$ cat config.mk
export PLATFORM = ihp-sg13g2
export DESIGN_NAME = serial_subtractor
export DESIGN_NICKNAME = d
export VERILOG_FILES = /design/src/rtl/serial_arith_pkg.sv /design/src/rtl/half_subtractor.sv /design/src/rtl/serial_subtractor.sv
export SDC_FILE = /design/constraint.sdc
export NUM_CORES = 1
export LEC_CHECK = 0
export BUFFER_PORTS_ARGS = -buffer_cell sg13g2_buf_2
export CAP_MARGIN = 20
export CORE_ASPECT_RATIO = 1.5
export CORE_MARGIN = 17
export CORE_UTILIZATION = 56
export DETAILED_ROUTE_END_ITERATION = 8
export GPL_TIMING_DRIVEN = 0
export PLACE_DENSITY = 0.78
export RECOVER_POWER = 100
export SYNTH_ARGS = -nofsm -noshare
export SYNTH_HDL_FRONTEND = slang
export SYNTH_SLANG_ARGS = --single-unit
$ cat constraint.sdc
create_clock -name clk -period 1.1 [get_ports clk]
set_input_delay 0.33 -clock clk [delete_from_list [all_inputs] [get_ports clk]]
set_output_delay 0.33 -clock clk [all_outputs]
set_load 0.005 [all_outputs]
$ cat src/rtl/serial_arith_pkg.sv
// Shared definitions for the bit-serial arithmetic blocks (subtractor now, adder later).
// FSM state encodings are fixed so both blocks present identical state values.
package serial_arith_pkg;

    localparam logic [1:0] ST_IDLE  = 2'd0;
    localparam logic [1:0] ST_SHIFT = 2'd1;
    localparam logic [1:0] ST_DONE  = 2'd2;

    typedef enum logic [1:0] {
        IDLE  = ST_IDLE,
        SHIFT = ST_SHIFT,
        DONE  = ST_DONE
    } state_t;

endpackage

$ cat src/rtl/half_subtractor.sv
// Combinational half subtractor: d = x - y with borrow-out bo.
module half_subtractor (
    input  logic x,
    input  logic y,
    output logic d,
    output logic bo
);

    assign d  = x ^ y;
    assign bo = ~x & y;

endmodule

$ cat src/rtl/serial_subtractor.sv
// Bit-serial LSB-first subtractor producing (A - B) mod 2^WIDTH over WIDTH shift cycles.
// Optional signed-overflow output ovf_o is built when SERIAL_SUB_OVF_EN is defined.
module serial_subtractor #(
    parameter int WIDTH = 8
) (
    input  logic             clk,
    input  logic             rst_n,
    input  logic             start_i,
    input  logic [WIDTH-1:0] a_i,
    input  logic [WIDTH-1:0] b_i,
    output logic             busy_o,
    output logic             done_o,
    output logic [WIDTH-1:0] diff_o,
    output logic             borrow_o
`ifdef SERIAL_SUB_OVF_EN
    ,
    output logic             ovf_o
`endif
);

    import serial_arith_pkg::*;

    // One spare bit so the counter can hold WIDTH without wrapping.
    localparam int               CNT_W    = $clog2(WIDTH) + 1;
    localparam logic [CNT_W-1:0] CNT_LAST = CNT_W'(WIDTH - 1);

    state_t           state;
    logic [WIDTH-1:0] a_sh;
    logic [WIDTH-1:0] b_sh;
    logic [WIDTH-1:0] res;
    logic             br;
    logic [CNT_W-1:0] cnt;

    logic d_ab, bo_ab, d_bit, bo_br;

`ifdef SERIAL_SUB_OVF_EN
    logic a_msb, b_msb;
`endif

    // Two half subtractors chained through the borrow form one full-subtractor bit.
    half_subtractor u_hs_ab (
        .x  (a_sh[0]),
        .y  (b_sh[0]),
        .d  (d_ab),
        .bo (bo_ab)
    );

    half_subtractor u_hs_br (
        .x  (d_ab),
        .y  (br),
        .d  (d_bit),
        .bo (bo_br)
    );

    always_ff @(posedge clk) begin
        if (!rst_n) begin
            state    <= IDLE;
            busy_o   <= 1'b0;
            done_o   <= 1'b0;
            diff_o   <= '0;
            borrow_o <= 1'b0;
            a_sh     <= '0;
            b_sh     <= '0;
            res      <= '0;
            br       <= 1'b0;
            cnt      <= '0;
`ifdef SERIAL_SUB_OVF_EN
            a_msb    <= 1'b0;
            b_msb    <= 1'b0;
            ovf_o    <= 1'b0;
`endif
        end else begin
            done_o <= 1'b0;
            case (state)
                IDLE: begin
                    if (start_i) begin
                        a_sh   <= a_i;
                        b_sh   <= b_i;
                        res    <= '0;
                        br     <= 1'b0;
                        cnt    <= '0;
                        busy_o <= 1'b1;
                        state  <= SHIFT;
`ifdef SERIAL_SUB_OVF_EN
                        a_msb  <= a_i[WIDTH-1];
                        b_msb  <= b_i[WIDTH-1];
`endif
                    end
                end
                SHIFT: begin
                    a_sh <= a_sh >> 1;
                    b_sh <= b_sh >> 1;
                    res  <= {d_bit, res[WIDTH-1:1]};
                    br   <= bo_ab | bo_br;
                    cnt  <= cnt + CNT_W'(1);
                    if (cnt == CNT_LAST) begin
                        state <= DONE;
                    end
                end
                DONE: begin
                    diff_o   <= res;
                    borrow_o <= br;
                    done_o   <= 1'b1;
                    busy_o   <= 1'b0;
                    state    <= IDLE;
`ifdef SERIAL_SUB_OVF_EN
                    ovf_o    <= (a_msb != b_msb) && (res[WIDTH-1] != a_msb);
`endif
                end
                default: begin
                    state <= IDLE;
                end
            endcase
        end
    end

endmodule

==> impl_metrics.env, run 1 <==
export IMPL_hold_class="in -> reg"
export IMPL_die_area_mm2=0.01291
export IMPL_gp_congestion=0.4726
export IMPL_synth_flop_cell="dfrbpq_1"
export IMPL_r2r_end="b_sh[5]"
export IMPL_rsz0062_at_grt="false"
export IMPL_n_antenna_cell=0
export IMPL_hp_start="b_i[7]"
export IMPL_dp_cells=251
export IMPL_period_needed_ps=1028
export IMPL_wl_um=5372
export IMPL_ant_nets=0
export IMPL_fin_nets=285
export IMPL_die_y_um=130.9
export IMPL_dpl_hpwl_um=4204
export IMPL_postSynthAreaPerCell_um2=20.15
export IMPL_num_tap_cells=0
export IMPL_min_to="b_sh[7]"
export IMPL_drt_vias_per_instance=4.933
export IMPL_cts_sinks=42
export IMPL_pre_cts_slack_ps=-235.2
export IMPL_first_global_vias=1514
export IMPL_status="completed"
export IMPL_powerDensity_mw_per_mm2=700.2
export IMPL_worst_slew_pin_slew_ps=162.6
export IMPL_clock_fmax_ghz=0.9730
export IMPL_crit_arrival_ps=1130
export IMPL_setup_viol=0
export IMPL_r2r_slack_ps=70
export IMPL_vias=1332
export IMPL_clk_path_buf_depth=2
export IMPL_htree_levels=3
export IMPL_drt_iter0_drc=87
export IMPL_fanout_violations=0
export IMPL_yosysTopAreaCellShare_pct=58.71
export IMPL_firstDrtPassIters=4
export IMPL_tns_ps=0
export IMPL_stdcell_count=270
export IMPL_area_delta_synth_final_pct=22.57
export IMPL_synth_area_mm2=0.003505
export IMPL_synthCells=174
export IMPL_path_clk_slew_ps=50
export IMPL_ios=30
export IMPL_cts_hold_buf=0
export IMPL_synth_seq_cells=42
export IMPL_io_buffer_count=29
export IMPL_start_kind="flop"
export IMPL_critical_path_required_ps=1210
export IMPL_wl_per_cell_um=19.90
export IMPL_grt_use_total_pct=6.505
export IMPL_drive_above_1_share_pct=18.52
export IMPL_tritoncts="built"
export IMPL_relSlewSlack_pct=93.51
export IMPL_path_max_fanout=8
export IMPL_placementRows=25
export IMPL_finalClockSkew_ps=4.711
export IMPL_fillers=300
export IMPL_grt_max_degree=9
export IMPL_critPathKind="reg -> reg"
export IMPL_peakVddDrop_mv=6.566
export IMPL_yosysTopAreaCell="dfrbpq_1"
export IMPL_crit_path_end_kind="flop"
export IMPL_start_util_pct=57.67
export IMPL_clk_latency_ps=220
export IMPL_maxSlewViolCount=0
export IMPL_synthDistinctLibCells=27
export IMPL_cts_root_buf="buf_4"
export IMPL_grt_overflow_total=0
export IMPL_grt_antenna_before_repair=0
export IMPL_r2r_start="state[0]"
export IMPL_final_util_pct=70.69
export IMPL_period_share_pct=93.43
export IMPL_die_x_um=98.60
export IMPL_cts_buffers=9
export IMPL_drv_cap=0
export IMPL_reg2regPathDepth=7
export IMPL_synth_area_top_cells="dfrbpq_1 (59%), mux2_1 (9.8%), a22oi_1 (7.7%)"
export IMPL_hold_path_cell_count=3
export IMPL_yosys_warnings=1
export IMPL_core_mm2=0.006078
export IMPL_yosysSeqAreaShare_pct=58.71
export IMPL_p_leak_nw=130.5
export IMPL_fin_ws_ps=72.30
export IMPL_hold_viol_final=0
export IMPL_drc_errors=0
export IMPL_grt_pass1_wl_um=9064
## worst max path at each step
stage | from | endpoint | slack, ps | cells after the start
after CTS | state[0] | b_sh[5] | 10 | 7
after floorplan | start_i | res[3] | 150 | 5
after global placement | start_i | a_sh[1] | -3 | 6
after detailed placement | start_i | b_sh[6] | -240 | 7
final | state[0] | b_sh[5] | 70 | 7
after global routing | state[0] | b_sh[5] | 10 | 7
## cells in the final DEF (no fill, tap or decap)
cell type  netlist  routed
dfrbpq_1        42      40
xnor2_1          2       2
nand2b_1         4       4
tiehi            1      42
nor2b_1          1       1
o21ai_1          4       4
inv_1           25      31
inv_2            1       1
a21oi_1          2       2
mux2_1          19      19
nor3_1           1       1
a21o_1           1       1
dfrbpq_2         0       2
or2_2            1       1
and3_1           2       2
nand2_1          5       5
buf_1            1      19
a21oi_2          1       1
nor2_1           9       9
mux2_2           5       5
nand2b_2         1       1
a22oi_1         25      25
buf_2            2      23
nor2_2           1       1
nand3_1          1       1
and2_1          12      12
buf_8            4       3
buf_4            1      12
## synth_stat cells, types with 2 or more instances
cell	n
buf_8	4
dfrbpq_1	42
nand2_1	5
xnor2_1	2
mux2_2	5
buf_2	2
nand2b_1	4
a21oi_1	2
and2_1	12
o21ai_1	4
inv_1	25
a22oi_1	25
mux2_1	19
and3_1	2
nor2_1	9
## routing by layer
metal | track usage [%] | vias up | wire [um]
Metal1 | - | 766 | -
Metal4 | 0 | 0 | 88
Metal3 | 9.244 | 13 | 2037
Metal2 | 17.59 | 553 | 3246
Metal5 | 0 | - | 0
## cell families after synthesis
family                    Yosys count  synth area share, %
other                               1               0.2071
xor gates and xnor gates            2               0.8284
and+or+nand+nor                    38                9.578
DFF                                42                58.71
AOI/OAI and AO/OA                  33                10.07
buffers and inverters              34                7.921
muxes                              24                12.68
## power breakdown
group	total (W)	switching, W	internal, W
Sequential	0.00215	0.0000221	0.00212
Clock	0.000659	0.000342	0.000317
Combinational	0.000203	0.0000958	0.000107
Total	0.00301	0.000460	0.00255
## sequential cells by signal, summed over array words and instances, names as in the netlist
signal    count
a_sh          8
b_sh          8
borrow_o      1
br            1
busy_o        1
cnt           4
diff_o        8
done_o        1
res           8
state         2
## cell type report
type | instances | area, um^2 | area share [%]
Multi-Input combinational cell | 97 | 1163 | 27.07
Clock inverter | 6 | 32.66 | 0.7601
Sequential cell | 42 | 2061 | 47.97
Timing Repair Buffer | 40 | 352.0 | 8.193
Tie cell | 42 | 304.8 | 7.095
Buffer | 8 | 108.9 | 2.534
Inverter | 26 | 143.3 | 3.336
Clock buffer | 9 | 130.6 | 3.041
## worst max-delay path, cell delays in order, from the launching register on
cell and delay, ps:
dfrbpq_2 200, or2_2 100, and3_1 140, buf_2 120, buf_4 110, buf_4 110, a22oi_1 70, inv_1 50
## repair_timing
action | CTS | global route
resized for setup | 5 | 5
pin swaps | 1 | 1
setup endpoints to repair | 26 | 25
cloned | 0 | 0
setup buffers | 1 | 3
## metrics by stage
step / instance area, um^2 / power, W / hold WS [ps]
2_1_floorplan: 3803 / 0.002307 / 278.1
6_report: 4297 / 0.003008 / 290.0
3_3_place_gp: 4066 / 0.002356 / 290.9
3_5_place_dp: 4117 / 0.002367 / 297.0
4_1_cts: 4297 / 0.003026 / 276.9
5_1_grt: 4297 / 0.003116 / 271.2
Note: power is estimated with default switching activity, not from simulation.
==> run 2, diff against run 1 <==
BUFFER_PORTS_ARGS = -buffer_cell sg13g2_buf_1   (was -buffer_cell sg13g2_buf_2)
==> run 2 against run 1 <==
Sequential share of layout area grew 0.47 points. Hold slack is essentially flat. Largest cell class unchanged. Sequential cell count is the same. Core utilization shrank 0.69 points. Global-route usage shrank 0.24 points.
==> impl_metrics.env, run 2 (synthesis gave the netlist of run 1 again) <==
export IMPL_status="completed"
export IMPL_period_share_pct=92.58
export IMPL_peakVddDrop_mv=6.298
export IMPL_placementRows=25
export IMPL_grt_pass1_wl_um=8762
export IMPL_drv_cap=0
export IMPL_maxSlewViolCount=0
export IMPL_critPathKind="reg -> reg"
export IMPL_num_tap_cells=0
export IMPL_drive_above_1_share_pct=11.52
export IMPL_firstDrtPassIters=4
export IMPL_fanout_violations=0
export IMPL_setup_viol=0
export IMPL_dpl_hpwl_um=4133
export IMPL_clock_fmax_ghz=0.9819
export IMPL_core_mm2=0.006078
export IMPL_grt_max_degree=9
export IMPL_drt_vias_per_instance=4.907
export IMPL_relSlewSlack_pct=93.16
export IMPL_wl_metal2_um=3227
export IMPL_mostFrequentLayoutCell="tiehi"
export IMPL_wl_um=5279
export IMPL_stdcell_count=269
export IMPL_hold_class="in -> reg"
export IMPL_first_global_vias=1441
export IMPL_cts_buffers=9
export IMPL_path_max_fanout=8
export IMPL_fin_nets=284
export IMPL_area_delta_synth_final_pct=21.38
export IMPL_powerDensity_mw_per_mm2=705.2
export IMPL_worst_slew_pin_slew_ps=171.5
export IMPL_gp_congestion=0.4729
export IMPL_die_x_um=98.60
export IMPL_crit_arrival_ps=1120
export IMPL_n_antenna_cell=0
export IMPL_grt_antenna_before_repair=0
export IMPL_htree_levels=3
export IMPL_drt_iter0_drc=71
export IMPL_ant_nets=0
export IMPL_period_needed_ps=1018
export IMPL_fillers=297
export IMPL_critical_path_required_ps=1210
export IMPL_drc_errors=0
export IMPL_crit_path_end_kind="flop"
export IMPL_wl_metal3_um=1961
export IMPL_ios=30
export IMPL_rsz0062_at_grt="false"
export IMPL_path_clk_slew_ps=40
export IMPL_p_leak_nw=133.4
export IMPL_wl_per_cell_um=19.62
export IMPL_die_y_um=130.9
export IMPL_die_area_mm2=0.01291
export IMPL_hold_viol_final=0
export IMPL_metal4_length_um=91
export IMPL_grt_overflow_total=0
export IMPL_io_buffer_count=29
export IMPL_start_kind="flop"
export IMPL_cts_root_buf="buf_4"
export IMPL_tritoncts="built"
export IMPL_vias=1320
export IMPL_grt_use_total_pct=6.261
export IMPL_cts_sinks=42
export IMPL_clk_path_buf_depth=2
export IMPL_dp_cells=251
export IMPL_mostFrequentLayoutCells="tiehi (42), dfrbpq_1 (40), buf_1 (37)"
export IMPL_finalClockSkew_ps=3.485
export IMPL_clk_latency_ps=220
export IMPL_start_util_pct=57.67
export IMPL_hold_ws_ps=290.4
[run 2: power by group]
part | total, W | switching (W) | internal, W
clock | 0.000660 | 0.000343 | 0.000317
combinational | 0.000193 | 0.0000942 | 0.0000992
sequential | 0.00215 | 0.0000226 | 0.00212
[run 2: area by class of cell]
cell class	instances	area, um^2	share of cell area, %
Multi-Input combinational cell	97	1163	27.33
Clock inverter	6	32.66	0.7676
Sequential cell	42	2061	48.44
Tie cell	42	304.8	7.164
Clock buffer	9	130.6	3.070
Inverter	26	143.3	3.369
Timing Repair Buffer	39	303.0	7.122
Buffer	8	116.1	2.729
[run 2: per-layer routing]
| layer | global-route usage, % | vias up | part of all wire, % |
|---|---|---|---|
| Metal3 | 8.722 | 14 | 37 |
| Metal1 | - | 766 | - |
| Metal4 | 0 | 0 | 1.7 |
| Metal2 | 17.15 | 540 | 61 |
| Metal5 | 0 | - | 0 |
[run 2: what timing repair did]
action,4_1_cts,5_1_grt
setup endpoints to repair,25,16
resized for setup,6,3
hold buffers,0,0
setup buffers,2,1
pin swaps,1,0
[run 2: final timing paths]
check / endpoint / cells after the start / slack (ps) / startpoint
worst max-delay path: cnt[3] / 6 / 80 / state[1]
worst min-delay path: a_sh[7] / 3 / 290 / a_i[7]
worst max register to register: cnt[3] / 6 / 80 / state[1]
worst min register to register: cnt[3] / 2 / 310 / cnt[3]
[run 2: stage by stage]
step | setup WS [ps] | total power [W] | cell area, um^2 | TNS (ps) | utilization [%]
after global placement | -12.49 | 0.002348 | 4013 | -63.44 | 66.03
after CTS | 31.87 | 0.003022 | 4253 | 0 | 69.97
after detailed placement | -221.8 | 0.002359 | 4064 | -3283 | 66.87
after global routing | 11.08 | 0.003108 | 4255 | 0 | 70.00
after floorplan | 152.7 | 0.002307 | 3803 | 0 | -
final | 81.60 | 0.003000 | 4255 | 0 | 70.00
[run 2: worst max-delay path, cell delays in order (launching register included)]
cell and delay [ps]:
dfrbpq_2 220, nand2b_2 120, buf_8 90, nor2_2 80, buf_1 190, and2_1 130
nand2b_1 70
==> run 3, diff against run 2 <==
CAP_MARGIN = 15   (was 20)
MAX_ROUTING_LAYER = Metal4   (was unset)
==> run 3 against run 2 <==
Maximum frequency rose by 0.11%. Clock skew barely moved. Sequential share of layout area did not move. Core utilization did not move. Via count rose by 1.2%. Global-route usage rose by 2.4 points. Clock power barely moved. Critical path depth rose by 1. Register-to-register slack barely moved. Largest power group unchanged. Final cell count did not move. Critical endpoint is now a_sh[6].
==> impl_metrics.env, run 3 (synthesis gave the netlist of run 1 again) <==
export IMPL_status="completed"
export IMPL_critical_path_required_ps=1210
export IMPL_finalClockSkew_ps=3.609
export IMPL_regArea_mm2=0.002061
export IMPL_dp_cells=251
export IMPL_fillers=297
export IMPL_n_antenna_cell=0
export IMPL_clk_latency_ps=220
export IMPL_first_global_vias=1454
export IMPL_crit_arrival_ps=1130
export IMPL_hold_class="in -> reg"
export IMPL_grt_overflow_total=0
export IMPL_area_delta_synth_final_pct=21.38
export IMPL_critPathKind="reg -> reg"
export IMPL_io_buffer_count=29
export IMPL_fin_nets=284
export IMPL_drive_above_1_share_pct=11.52
export IMPL_cts_sinks=42
export IMPL_mostFrequentLayoutCells="tiehi (42), dfrbpq_1 (40), buf_1 (37)"
export IMPL_grt_pass1_wl_um=8805
export IMPL_ant_nets=0
export IMPL_htree_levels=3
export IMPL_firstDrtPassIters=4
export IMPL_num_tap_cells=0
export IMPL_ios=30
export IMPL_vias=1336
export IMPL_placementRows=25
export IMPL_mostFrequentLayoutCell="tiehi"
export IMPL_core_mm2=0.006078
export IMPL_fin_ws_ps=82.74
export IMPL_gp_congestion=0.5842
export IMPL_wl_per_cell_um=19.58
export IMPL_start_kind="flop"
export IMPL_crit_path_end_kind="flop"
export IMPL_path_max_fanout=8
export IMPL_peakVddDrop_mv=6.300
export IMPL_tritoncts="built"
export IMPL_cts_hold_buf=0
export IMPL_drv_cap=0
export IMPL_p_leak_nw=133.4
export IMPL_cts_buffers=9
export IMPL_start_util_pct=57.67
export IMPL_metal4_length_um=55
export IMPL_drc_errors=0
export IMPL_grt_antenna_before_repair=0
export IMPL_multiInputGateArea_mm2=0.001163
export IMPL_die_x_um=98.60
export IMPL_die_y_um=130.9
export IMPL_drt_iter0_drc=62
export IMPL_clk_path_buf_depth=2
export IMPL_pre_cts_slack_ps=-221.8
export IMPL_relSlewSlack_pct=93.29
export IMPL_wl_metal3_um=1921
export IMPL_path_clk_slew_ps=40
export IMPL_powerDensity_mw_per_mm2=705.9
export IMPL_grt_max_degree=9
export IMPL_maxSlewViolCount=0
export IMPL_wl_um=5268
export IMPL_worst_slew_pin_slew_ps=168.3
export IMPL_tns_ps=0
export IMPL_setup_viol=0
export IMPL_period_share_pct=92.48
export IMPL_stdcell_count=269
export IMPL_fanout_violations=0
export IMPL_grt_use_total_pct=8.633
export IMPL_cts_root_buf="buf_4"
export IMPL_die_area_mm2=0.01291
export IMPL_drt_vias_per_instance=4.967
export IMPL_rsz0062_at_grt="false"
export IMPL_period_needed_ps=1017
export IMPL_p_total_w=0.003003
export IMPL_hold_viol_final=0
export IMPL_dpl_hpwl_um=4133
export IMPL_wl_metal2_um=3291
export IMPL_clock_fmax_ghz=0.9830
## run 3: power breakdown
| part | switching, W | total, W | internal (W) |
|---|---|---|---|
| Clock | 0.000346 | 0.000663 | 0.000317 |
| Combinational | 0.0000945 | 0.000194 | 0.0000992 |
| Sequential | 0.0000224 | 0.00215 | 0.00212 |
## run 3: stage by stage
step	instance area, um^2	utilization, %	hold slack [ps]
floorplan	3803	-	278.1
global route	4255	70.00	279.5
global placement	4013	66.03	293.6
CTS	4253	69.97	274.9
finish	4255	70.00	287.2
detailed placement	4064	66.87	295.1
## run 3: worst paths after layout
kind | cells past startpoint | to | slack [ps] | start
worst min register to register | 2 | cnt[3] | 310 | cnt[3]
worst max register to register | 7 | a_sh[6] | 80 | state[1]
worst min-delay path | 3 | a_sh[7] | 290 | a_i[7]
worst max-delay path | 7 | a_sh[6] | 80 | state[1]
## run 3: critical path, stage by stage, from the launching register on
cell	delay [ps]
dfrbpq_2	230
nand2b_2	110
buf_8	90
buf_8	70
buf_4	120
mux2_1	170
a22oi_1	90
inv_1	40
## run 3: layer usage
| metal | global-route usage (%) | share of wire [%] | vias up |
|---|---|---|---|
| Metal2 | 17.30 | 62 | 551 |
| Metal4 | 0 | 1.0 | 0 |
| Metal3 | 8.606 | 36 | 18 |
| Metal5 | - | 0 | - |
| Metal1 | - | - | 767 |
## run 3: area by class of cell
cell class                 count  share of cell area, %
buffer                         8                  2.729
clock buffer                   9                  3.070
clock inverter                 6                 0.7676
inverter                      26                  3.369
multi-input combinational     97                  27.33
sequential                    42                  48.44
tie                           42                  7.164
timing repair buffer          39                  7.122
## run 3: timing repair
| item | in CTS | in global routing |
|---|---|---|
| endpoints found under the hold margin | 0 | 0 |
| setup endpoints to repair | 25 | 16 |
| pin swaps | 1 | 0 |
| setup buffers | 2 | 1 |
| gates resized for setup | 6 | 3 |
